--- src/rtl/imem_dmem_arbiter.sv ---
// Single-port memory arbiter shared by instruction fetch, data access and a debug/loader port.
// One grant per cycle, 1-cycle read latency, exclusive DBG lock that holds the CPU pipeline.
module imem_dmem_arbiter #(
  parameter int AW           = 10,
  parameter int DW           = 32,
  parameter int STARVE_LIMIT = 4
) (
  input  logic          clk1,
  input  logic          rst,
  input  logic          if_req,
  input  logic [AW-1:0] if_addr,
  output logic          if_gnt,
  output logic          if_rvalid,
  output logic [DW-1:0] if_rdata,
  input  logic          dm_req,
  input  logic          dm_we,
  input  logic [AW-1:0] dm_addr,
  input  logic [DW-1:0] dm_wdata,
  output logic          dm_gnt,
  output logic          dm_rvalid,
  output logic [DW-1:0] dm_rdata,
  input  logic          dbg_req,
  input  logic          dbg_we,
  input  logic [AW-1:0] dbg_addr,
  input  logic [DW-1:0] dbg_wdata,
  input  logic          dbg_lock,
  output logic          dbg_gnt,
  output logic          dbg_rvalid,
  output logic [DW-1:0] dbg_rdata,
  output logic          mem_en,
  output logic          mem_we,
  output logic [AW-1:0] mem_addr,
  output logic [DW-1:0] mem_wdata,
  input  logic [DW-1:0] mem_rdata,
  output logic          cpu_hold
);

  localparam int SW = $clog2(STARVE_LIMIT + 1);

  typedef enum logic {S_NORMAL, S_LOCKED} state_e;
  typedef enum logic [1:0] {OWN_NONE, OWN_IF, OWN_DM, OWN_DBG} owner_e;

  state_e        r_state, w_state_nxt;
  owner_e        r_owner, w_owner_nxt;
  logic [SW-1:0] r_starve, w_starve_nxt;
  logic [DW-1:0] r_if_hold, r_dm_hold, r_dbg_hold;
  logic          w_if_promote;

  assign w_if_promote = (r_starve == SW'(STARVE_LIMIT)) && if_req;

  // Grant decision and memory-side mux.
  // NOTE: every always_comb output gets a default first so no path can infer a latch.
  always_comb begin
    if_gnt    = 1'b0;
    dm_gnt    = 1'b0;
    dbg_gnt   = 1'b0;
    mem_we    = 1'b0;
    mem_addr  = '0;
    mem_wdata = '0;
    if (!rst) begin
      if (dbg_req) begin
        dbg_gnt = 1'b1;
      end else if (r_state == S_NORMAL) begin
        if (w_if_promote)  if_gnt = 1'b1;
        else if (dm_req)   dm_gnt = 1'b1;
        else if (if_req)   if_gnt = 1'b1;
      end
    end
    if (dbg_gnt) begin
      mem_we    = dbg_we;
      mem_addr  = dbg_addr;
      mem_wdata = dbg_wdata;
    end else if (dm_gnt) begin
      mem_we    = dm_we;
      mem_addr  = dm_addr;
      mem_wdata = dm_wdata;
    end else if (if_gnt) begin
      mem_addr  = if_addr;
    end
  end

  assign mem_en = if_gnt | dm_gnt | dbg_gnt;

  always_comb begin
    w_owner_nxt  = OWN_NONE;
    w_state_nxt  = r_state;
    w_starve_nxt = r_starve;
    if (dbg_gnt && !dbg_we)     w_owner_nxt = OWN_DBG;
    else if (dm_gnt && !dm_we)  w_owner_nxt = OWN_DM;
    else if (if_gnt)            w_owner_nxt = OWN_IF;

    case (r_state)
      S_NORMAL: begin
        if (dbg_gnt && dbg_lock) w_state_nxt = S_LOCKED;
        if (if_req && !if_gnt) begin
          if (r_starve != SW'(STARVE_LIMIT)) w_starve_nxt = r_starve + 1'b1;
        end else begin
          w_starve_nxt = '0;
        end
      end
      S_LOCKED: begin
        if (!dbg_lock) w_state_nxt = S_NORMAL;
      end
      default: w_state_nxt = S_NORMAL;
    endcase
  end

  // NOTE: sequential state uses non-blocking assignments so every register samples pre-edge values.
  always_ff @(posedge clk1) begin
    if (rst) begin
      r_state  <= S_NORMAL;
      r_owner  <= OWN_NONE;
      r_starve <= '0;
    end else begin
      r_state  <= w_state_nxt;
      r_owner  <= w_owner_nxt;
      r_starve <= w_starve_nxt;
    end
  end

  assign if_rvalid  = !rst && (r_owner == OWN_IF);
  assign dm_rvalid  = !rst && (r_owner == OWN_DM);
  assign dbg_rvalid = !rst && (r_owner == OWN_DBG);
  assign cpu_hold   = !rst && (r_state == S_LOCKED);

  // NOTE: the read-data hold registers are pure datapath and carry no reset; rvalid qualifies them.
  always_ff @(posedge clk1) begin
    if (if_rvalid)  r_if_hold  <= mem_rdata;
    if (dm_rvalid)  r_dm_hold  <= mem_rdata;
    if (dbg_rvalid) r_dbg_hold <= mem_rdata;
  end

  assign if_rdata  = if_rvalid  ? mem_rdata : r_if_hold;
  assign dm_rdata  = dm_rvalid  ? mem_rdata : r_dm_hold;
  assign dbg_rdata = dbg_rvalid ? mem_rdata : r_dbg_hold;

endmodule

--- config.mk ---
export PLATFORM = ihp-sg13g2
export DESIGN_NAME = imem_dmem_arbiter
export DESIGN_NICKNAME = d
export VERILOG_FILES = /design/src/rtl/imem_dmem_arbiter.sv
export SDC_FILE = /design/constraint.sdc
export NUM_CORES = 1
export LEC_CHECK = 0
export ABC_CLOCK_PERIOD_IN_PS = 2100
export BUFFER_PORTS_ARGS = -buffer_cell sg13g2_buf_2
export CORE_MARGIN = 20
export CORE_UTILIZATION = 50
export DETAILED_ROUTE_END_ITERATION = 16
export PLACE_DENSITY = 0.95
export SLEW_MARGIN = 20
export SYNTH_ARGS = -nofsm -noshare
export SYNTH_HDL_FRONTEND = slang
export SYNTH_SLANG_ARGS = --single-unit
--- constraint.sdc ---
create_clock -name clk1 -period 2.1 [get_ports clk1]
set_input_delay 0.21 -clock clk1 [delete_from_list [all_inputs] [get_ports clk1]]
set_output_delay 0.21 -clock clk1 [all_outputs]
set_load 0.01 [all_outputs]
; Yosys cells after proc, flatten, opt, wreduce, memory -nomap -nowiden
; Cells that the tools add are included.
; Widths: inputs -> output; s select.
[totals]
word_cells = 61
output_inout_bits = 147
reg_bits = 102
input_bits = 134
[classes]
n_reduce_logical = 14
mux = 31
add_sub_neg = 1
n_eq_ne = 6
bitwise = 3
[op_table]
columns = cell, count
row1 = $mux 32, 5
row2 = $mux 10, 3
row3 = $mux 1, 18
row4 = $logic_and 1x1->1, 9
row5 = $mux 3, 2
row6 = $eq 2x2->1 const B, 2
row7 = $logic_not 1->1, 4
row8 = $mux 2, 2
row9 = $add 3x1->3 const B, 1
row10 = $eq 3x3->1 const B, 1
row11 = $ne 3x3->1 const B, 1
row12 = $eq 2x1->1 const B, 1
row13 = $ne 2x1->1 const B, 1
row14 = $or 1x1->1, 2
row15 = $pmux 1 s2, 1
row16 = $reduce_and 2->1, 1
row17 = $not 1->1, 1

; Depth between registers and ports, before layout
; Gate-level depths: netlist of the first run.
[logic_depth]
depth_word = 10
ltp_mapped = 8
depth_no_buf = 4

; Worst setup path before layout of the first run
; OpenSTA, ideal clock, no wires.
[synth_timing]
kind = flip-flop to output port
startpoint = reg r_state
endpoint = out mem_wdata[15]
t_required_ns = 1.890
stages_incl_launch_ff = 9
n_path_buf = 4
arrival_ns = 0.903
path_slack_ns = 0.987
path_cell_list = dfrbpq_1 buf_8 or3_1 buf_4 a21oi_2 and2_1 buf_8 buf_16 a21o_1
[synth_via]
elab_chain_cells = 5
[synth_rtl]
columns = element, line_no
row1 = "start, declared", 43  ; state_e r_state, w_state_nxt;
row2 = "start signal, assigned", 115  ; r_state <= w_state_nxt;
row3 = $mux 1, 63  ; end else if (r_state == S_NORMAL) begin
row4 = $mux 1, 61  ; if (dbg_req) begin
row5 = $mux 1, 60  ; if (!rst) begin
row6 = net dm_gnt, 19  ; output logic dm_gnt,
row7 = $mux 32, 73  ; end else if (dm_gnt) begin
row8 = $mux 32, 69  ; if (dbg_gnt) begin
row9 = "end, declared", 33  ; output logic [DW-1:0] mem_wdata,
; The timed path passes the listed nets, and every way through them passes these cells.

; Final worst setup path of the first run
[layout_timing]
startpoint = reg r_starve[0]
endpoint = out mem_wdata[28]
[layout_via]
elab_chain_cells = 8
[layout_rtl]
columns = element, line_no
row1 = "start, declared", 45  ; logic [SW-1:0] r_starve, w_starve_nxt;
row2 = "start signal, assigned", 117  ; r_starve <= w_starve_nxt;
row3 = $eq 3x3->1, 49  ; assign w_if_promote = (r_starve == SW'(STARVE_LIMIT)) && if_req;
row4 = $logic_and 1x1->1, 49
row5 = $mux 1, 64  ; if (w_if_promote) if_gnt = 1'b1;
row6 = $mux 1, 63
row7 = $mux 1, 61
row8 = $mux 1, 60
row9 = $mux 32, 73
row10 = $mux 32, 69
; No other way between the ends.

==> impl_results.md, run 1 <==
* Outcome: finished, violations left
* Failing checks: max-fanout violations
* Tcrit/Tclk final at 0.855
* Fin crit period at 1800 ps
* FMAX at 0.557 GHz
* Post-DP HPWL at 20100 um
* Syn avg cell area at 22.7 sq um
* Initial core utilization at 0.515
* Final Non-Filler Cells at 797
* Power per cell area at 447 mW/mm^2
* Required @ worst endpoint at 1890 ps
* Yosys warns at 1
* Initial antenna violation count at 0
* DRC Markers at 0
* N_diodes at 0
* Worst Path Max Fanout at 8
* Clock sinks at 102
* First-pass DRT Iterations at 5
* Worst hold path class: input pin to flop
* Worst Path Arrival at 1590 ps
* Crit end category: primary output
* CTS Buffer Depth at 2
* Post-Place Cells at 770
* Max-fanout violation count at 1
* Area delta synth->final at 40.7%
* Routed length per instance at 29.2 um
* Post-DRT Antenna Nets at 0
* GPL Wtd Cong at 0.683
* Metal2 WL at 11600 um
* Synth top area share at 0.574
* Root Driver: buf_4
* Least-Margin Pin Slew at 324 ps
* Post-synthesis sequential area ratio at 0.574
* Initial DRC count at 250
* Num CTS Buffers at 17
* Distinct cell type count after synthesis at 29
* Synth Cell Area at 0.00871 sq mm
* IR drop worst, VDD at 4160 uV
* Die outline height at 172 um
* H-tree Lvls at 4
* First-pass GRT wire length at 34000 um
* Post-CTS Setup Repair Bufs at 0
* Io pins at 281
* Port Buffers at 280
* Pins Over Slew Limit at 0
* Leak at 388 nW
* Worst setup SP type: flop
* All-layer global routing usage at 0.106
* Top Metal Used: Metal4
* Fin util at 0.725
* Post-CTS sizing at 0
* Clk slew on worst S/H paths at 40 ps
* Max transition margin at 0.871
* Final WL at 23300 um
* Final hold vios at 0
* Fin nets at 923
* Die X at 172 um
* Hold buffers post-CTS at 0
* Tot Pwr at 5.47 mW
* Metal4 routed WL at 527 um
* Vias/cell at 5.19
* Yosys top cell by area: dfrbpq_1
* Clock latency at the later pin of the worst-skew pair at 340 ps
* Skew final at 4.25 ps
* Vias in the first global route at 4396
* Final hold slack at 19.7 ps
* Total gr overflow at 0
* #FFs+latches synth at 102
* N_taps at 0
* Gate Count Post-Synth at 384
* Total core area at 0.0169 sq mm
* # rows at 34
* Vias at 4133
* Setup TNS at 0 ps
* TritonCTS clock tree: built
* Final Setup Violations at 0
* Largest net degree at the start of global routing at 17
* Share of cells above drive strength 1 at 0.384
* Die ar. at 0.0296 sq mm
* Routed wl Metal3 at 11200 um
* Crit Path Category: flop to primary output
* Top cells by area, synth: dfrbpq_1 (57%), mux2_1 (20%), a21o_1 (5.1%)
* Unrepaired setup endpoints after global routing: false
* # Max-Cap Violations at 0
==> layer usage <==
metal	vias up	global-route usage
Metal2	1897	0.259
Metal3	102	0.175
Metal1	2134	-
Metal5	-	0
Metal4	0	0.000779
==> registers in the layout, summed over array words and instances, names as in the netlist <==
signal / count
r_dbg_hold: 32
r_dm_hold: 32
r_if_hold: 32
r_starve: 3
r_owner: 2
r_state: 1
==> where the power goes <==
group,total (mW),switching [mW],internal [mW]
sequential,3.30,0.0866,3.22
combinational,1.11,0.535,0.573
clock,1.06,0.472,0.590
==> critical path, stage by stage (launching register included) <==
cell and delay [ps]:
dfrbpq_1 270, nor2b_1 120, a21oi_2 120, and2_1 170, buf_1 160, buf_1 180, a21o_1 140, buf_2 90
==> path summary, 6_finish.rpt <==
kind	start	endpoint	cells past startpoint	slack (ps)
min	rst	r_state	2	20
max reg2reg	r_starve[0]	r_owner[1]	6	830
min reg2reg	r_dbg_hold[1]	r_dbg_hold[1]	1	320
max	r_starve[0]	mem_wdata[28]	7	300
==> final cells by class <==
type,count,area (sq um)
multi-input combinational,245,3230
clock inverter,10,54.4
timing repair buffer,315,2800
inverter,6,38.1
tie,102,740
fill,717,4650
sequential,102,5000
clock buffer,17,392
==> synthesized netlist by cell type <==
cell and count:
mux2_1 96, nor4_1 1, nand3_1 32, nand2b_1 2, a21oi_1 3, nor3_1 4, or3_1 2, nand2_1 13
nor2b_1 5, dfrbpq_1 102, buf_4 7, inv_1 5, a221oi_1 2, a21oi_2 1, inv_4 1, and3_1 1
or4_1 1, buf_8 2, nor2_2 1, nor2_1 4, and2_1 36, buf_2 11, nand2b_2 1, o21ai_1 4
a21o_1 35, buf_1 7, buf_16 3, or2_1 1, tiehi 1
==> metrics by stage <==
| step | setup slack (ps) | area, sq um |
|---|---|---|
| 2_1_floorplan | 987 | 9440 |
| 3_5_place_dp | 461 | 11800 |
| 4_1_cts | 298 | 12300 |
| 6_report | 304 | 12300 |
| 3_3_place_gp | 534 | 11800 |
| 5_1_grt | 139 | 12300 |
==> cell usage in the layout (no fill, tap or decap), types with 3 or more instances in the layout <==
cell | synthesis | routed
buf_2 | 11 | 285
nand2_1 | 13 | 13
tiehi | 1 | 102
dfrbpq_1 | 102 | 102
a21oi_1 | 3 | 3
nor2_1 | 4 | 4
nand3_1 | 32 | 32
a21o_1 | 35 | 35
nor3_1 | 4 | 4
inv_1 | 5 | 15
buf_1 | 7 | 30
and2_1 | 36 | 36
mux2_1 | 96 | 96
buf_8 | 2 | 16
nor2b_1 | 5 | 5
o21ai_1 | 4 | 4
==> logic make-up (layout without fill, tap and decap cells) <==
kind of cell,after synthesis,count (layout),synth area share
buffers and inverters,36,348,0.0544
multiplexers,96,96,0.200
flip-flops,102,102,0.574
other,1,102,0.000833
AND/OR/NAND/NOR,104,104,0.108
AO/OA/AOI/OAI,45,45,0.0633
No activity file was read; power rests on OpenSTA's default activity.
==> run 2, diff against run 1 <==
- CORE_ASPECT_RATIO: default -> 1.75
- PLACE_DENSITY: 0.95 -> 0.89
==> run 2 against run 1 <==
Net effect: sequential share of layout area fell by 1.1 points; non-clock buffer count fell by 2; clock skew fell by 0.54 ps; via count rose by 1.5%; sequential cell count did not move; wire length barely moved; final cell count fell by 0.25%; fmax fell by 0.81%; worst hold slack improved by 56 ps; sequential power barely moved; the flow still finishes with violations (max-fanout violations); global-route usage rose by 0.060 points.
==> impl_results.md, run 2 (synthesized netlist as in run 1, its figures left out) <==
* Reg area at 0.00500 sq mm
* Failing checks: max-fanout violations
* CP peak stage delay at 200 ps
* TritonCTS clock tree: built
* Tot Pwr at 6.13 mW
* Die ar. at 0.0300 sq mm
* Initial DRC count at 303
* Fin crit period at 1810 ps
* Root Driver: buf_8
* Port Buffers at 280
* Crit end category: primary output
* Total gr overflow at 0
* Area delta synth->final at 44.8%
* N_taps at 0
* Num CTS Buffers at 17
* Skew final at 3.71 ps
* Fillcell total at 671
* Slowest cell on the critical path: or3_1
* Pins Over Slew Limit at 0
* Worst hold path class: input pin to flop
* PnR worst setup slack at 289 ps
* Clock sinks at 102
* GPL Wtd Cong at 0.660
* N_diodes at 0
* Initial antenna violation count at 0
* Power per cell area at 487 mW/mm^2
* Fin nets at 921
* H-tree Lvls at 4
* Biggest regs: r_dbg_hold (32), r_dm_hold (32), r_if_hold (32)
* # rows at 45
* # Max-Cap Violations at 0
* Vias at 4193
* Least-Margin Pin Slew at 277 ps
* Post-DRT Antenna Nets at 0
* Outcome: finished, violations left
* Unrepaired setup endpoints after global routing: false
* Final Setup Violations at 0
* Commonest non-fill, non-tap cell in the layout: buf_2
* Crit path top cell by count: buf_1
* Required @ worst endpoint at 1890 ps
* Max-fanout violation count at 1
* FMAX at 0.552 GHz
* Crit Path Category: flop to primary output
* Worst-path cell chain: or3_1 > a21oi_2 > and2_1 > buf_1 > buf_1 > a21o_1 > buf_2
* Fin util at 0.746
* Vias in the first global route at 4373
* Routed length per instance at 29.3 um
* Initial core utilization at 0.515
* Vias/cell at 5.27
* Post-CTS Setup Repair Bufs at 0
* First-pass GRT wire length at 34100 um
* Die outline height at 215 um
* Post-DP HPWL at 19700 um
* Clock latency at the later pin of the worst-skew pair at 290 ps
* Io pins at 281
* Worst setup SP type: flop
* Multi-input logic area at 0.00323 sq mm
* Clk slew on worst S/H paths at 30 ps
* Final WL at 23300 um
* Worst Path Max Fanout at 8
* Final hold vios at 0
* DRC Markers at 0
* Reg2Reg Setup Slack at 860 ps
* Hold buffers post-CTS at 0
* IR drop worst, VDD at 11400 uV
* All-layer global routing usage at 0.107
* Post-CTS sizing at 0
* Die X at 140 um
* CTS Buffer Depth at 2
* Final Cell Area at 0.0126 sq mm
* Tcrit/Tclk final at 0.862
* Total core area at 0.0169 sq mm
* Worst Path Arrival at 1600 ps
* Commonest non-fill, non-tap cells in the layout: buf_2 (286), dfrbpq_1 (102), tiehi (102)
* Setup TNS at 0 ps
* Top Family by Delay on Critical Path: buffers and inverters
* DP Worst Slack at 454 ps
* Largest net degree at the start of global routing at 17
* DP Area at 0.0118 sq mm
* First-pass DRT Iterations at 5
* Max transition margin at 0.890
* Leak at 381 nW
* Share of cells above drive strength 1 at 0.387
* Worst path bufs/invs at 3
-- run 2: report_power, final --
part / internal (mW) / switching (mW)
clock: 1.15 / 0.559
combinational: 0.573 / 0.540
sequential: 3.22 / 0.0859
-- run 2: per-stage QoR --
step	hold slack (ps)	cells
after global routing	67.3	795
after detailed placement	312	768
after global placement	310	768
final	75.8	795
after floorplan	294	485
after CTS	66.1	795
-- run 2: cell type report --
type,count,share of cell area
clock inverter,10,0.00432
timing repair buffer,313,0.222
clock buffer,17,0.0594
multi-input combinational,245,0.256
tie,102,0.0587
sequential,102,0.396
inverter,6,0.00302
-- run 2: worst paths after layout --
kind	start	cells past startpoint	to
worst max-delay path	r_state	7	mem_wdata[26]
worst min-delay path	dbg_lock	3	r_state
worst max register to register	r_owner[0]	5	r_if_hold[20]
worst min register to register	r_dbg_hold[17]	1	r_dbg_hold[17]
-- run 2: layer usage --
metal,GRT usage,share of wire,vias up,wire [um]
Metal4,0.00410,0.040,2,937
Metal1,-,-,2131,-
Metal5,0,0.0017,-,40
Metal3,0.167,0.46,149,10800
Metal2,0.270,0.50,1911,11600
-- run 2: tightest hold or removal path, stage by stage --
cell and delay, ps:
buf_2 60, inv_1 30, nor3_1 40
==> run 3, diff against run 2 <==
- ABC_AREA: default -> 1
- CORE_MARGIN: 20 -> default
==> run 3 against run 2 <==
Net effect: the run still ends with max-fanout violations unresolved; clock power hardly changed; largest cell class unchanged; critical endpoint is now if_rdata[8]; non-clock buffer count grew 17; utilization is 1.1 points higher; synthesized cell count up 43%; combinational power fell by 8%; largest power group unchanged; worst hold slack got worse by 8.4 ps; wire length rose by 3.7%; sequential power fell by 2%.
==> impl_results.md, run 3 <==
* Outcome: finished, violations left
* Failing checks: max-fanout violations
* Share of cells above drive strength 1 at 0.325
* Vias in the first global route at 4682
* Largest net degree at the start of global routing at 17
* Hold buffers post-CTS at 0
* Pins Over Slew Limit at 0
* Fin crit period at 1640 ps
* H-tree Lvls at 4
* IR drop worst, VDD at 8110 uV
* Die outline height at 208 um
* Post-DP HPWL at 20100 um
* Max-fanout violation count at 1
* Leak at 349 nW
* Biggest regs: r_dbg_hold (32), r_dm_hold (32), r_if_hold (32)
* Final Non-Filler Cells at 976
* Die X at 134 um
* Post-synthesis sequential area ratio at 0.582
* Total gr overflow at 0
* Commonest non-fill, non-tap cells in the layout: buf_2 (281), nand2_1 (135), dfrbpq_1 (102), tiehi (102), o21ai_1 (99)
* Gate Count Post-Synth at 548
* Worst Path Max Fanout at 8
* Yosys top cell by area: dfrbpq_1
* Unrepaired setup endpoints after global routing: false
* FMAX at 0.609 GHz
* Vias at 4826
* Io pins at 281
* Die ar. at 0.0279 sq mm
* Vias/cell at 4.94
* #FFs+latches synth at 102
* Commonest non-fill, non-tap cell in the layout: buf_2
* Clock latency at the later pin of the worst-skew pair at 300 ps
* Root Driver: buf_8
* Routed wl Metal3 at 10900 um
* Syn avg cell area at 15.7 sq um
* Clk slew on worst S/H paths at 30 ps
* Post-Place Cells at 949
* Least-Margin Pin Slew at 261 ps
* N_taps at 0
* Fin nets at 1102
* All-layer global routing usage at 0.116
* Setup TNS at 0 ps
* GPL Wtd Cong at 0.706
* Synth top area share at 0.582
* Initial antenna violation count at 0
* TritonCTS clock tree: built
* Crit path top cell by count: buf_1
* Initial core utilization at 0.513
* Area delta synth->final at 47.6%
* Top Metal Used: Metal5
* First-pass GRT wire length at 34600 um
* Required @ worst endpoint at 1890 ps
* Skew final at 4.65 ps
* N_diodes at 0
* PnR worst setup slack at 457 ps
* Metal4 routed WL at 1130 um
* CP peak stage delay at 210 ps
* Post-CTS sizing at 0
* Yosys warns at 1
* # Max-Cap Violations at 0
* Total core area at 0.0167 sq mm
* Post-CTS Setup Repair Bufs at 0
* Num CTS Buffers at 17
* Worst hold path class: input pin to flop
* Crit Path Category: flop to primary output
* Worst-path cell chain: inv_1 > nor3_2 > buf_1 > buf_1 > nor2_1 > a21oi_1 > buf_2
* Post-synth top cells: nand2_1 (135), dfrbpq_1 (102), o21ai_1 (99)
* Final WL at 24200 um
* # rows at 45
* Metal2 WL at 12100 um
* Final hold vios at 0
* Clock sinks at 102
* CTS Buffer Depth at 2
* DP Worst Slack at 662 ps
* Top cells by area, synth: dfrbpq_1 (58%), nand2_1 (11%), o21ai_1 (10%)
* Synth Cell Area at 0.00858 sq mm
* Final Setup Violations at 0
* Initial DRC count at 272
* Distinct cell type count after synthesis at 21
* Port Buffers at 280
* Post-DRT Antenna Nets at 0
* Post-synth top flop: dfrbpq_1
* DRC Markers at 0
* Worst Path Arrival at 1430 ps
* Slowest cell on the critical path: buf_1
* Worst setup SP type: flop
* Count leader, synth: nand2_1
* First-pass DRT Iterations at 5
* Max transition margin at 0.896
* Tcrit/Tclk final at 0.782
* Crit end category: primary output
* Routed length per instance at 24.8 um
* Power per cell area at 472 mW/mm^2
[run 3: cell count changes after synthesis, sizes merged, moves of 35 or more]
cell and change:
o21ai +95, and2 -36, inv +71, mux2 -96, nor2 +35, a21o -35, nand2 +134
[run 3: stage by stage]
stage	util	area, sq um	total power [mW]	hold WS (ps)
after global placement	0.709	11900	4.24	283
after global routing	0.757	12700	6.20	58.4
after CTS	0.757	12700	6.02	63.0
after floorplan	-	9320	3.70	269
after detailed placement	0.709	11900	4.28	288
final	0.757	12700	5.98	67.3
[run 3: path summary, 6_finish.rpt]
path	start	to	slack, ps	cells past startpoint
worst min-delay path	dbg_lock	r_state	70	3
worst max register to register	r_owner[0]	r_if_hold[8]	940	6
worst min register to register	r_dm_hold[15]	r_dm_hold[15]	300	2
worst max-delay path	r_owner[0]	if_rdata[8]	460	7
[run 3: cell families (layout without fill, tap and decap cells)]
group | Yosys count | after routing | share of synthesized area
AO/OA/AOI/OAI | 131 | 131 | 0.138
XOR/XNOR | 1 | 1 | 0.00169
buffers and inverters | 107 | 434 | 0.0915
flip-flops | 102 | 102 | 0.582
other | 1 | 102 | 0.000845
AND/OR/NAND/NOR | 206 | 206 | 0.185
[run 3: cell type report]
| type | count | area, sq um |
|---|---|---|
| sequential | 102 | 5000 |
| inverter | 77 | 432 |
| multi-input combinational | 338 | 2790 |
| tie | 102 | 740 |
| clock inverter | 10 | 54.4 |
| clock buffer | 17 | 749 |
| timing repair buffer | 330 | 2900 |
| fill | 752 | 4070 |
[run 3: layer usage]
layer / up-vias / track usage
Metal5: - / 0
Metal2: 2116 / 0.292
Metal1: 2541 / -
Metal3: 167 / 0.180
Metal4: 2 / 0.00688
[run 3: critical path: cells and delay by family (launching register included)]
family                 cells  cell delay [ps]
AND/OR/NAND/NOR            2              260
buffers and inverters      4              590
flip-flops                 1              180
AO/OA/AOI/OAI              1              110
[run 3: power breakdown]
group	total, mW	switching [mW]	internal [mW]
combinational	1.02	0.586	0.436
clock	1.71	0.556	1.15
sequential	3.25	0.0779	3.17
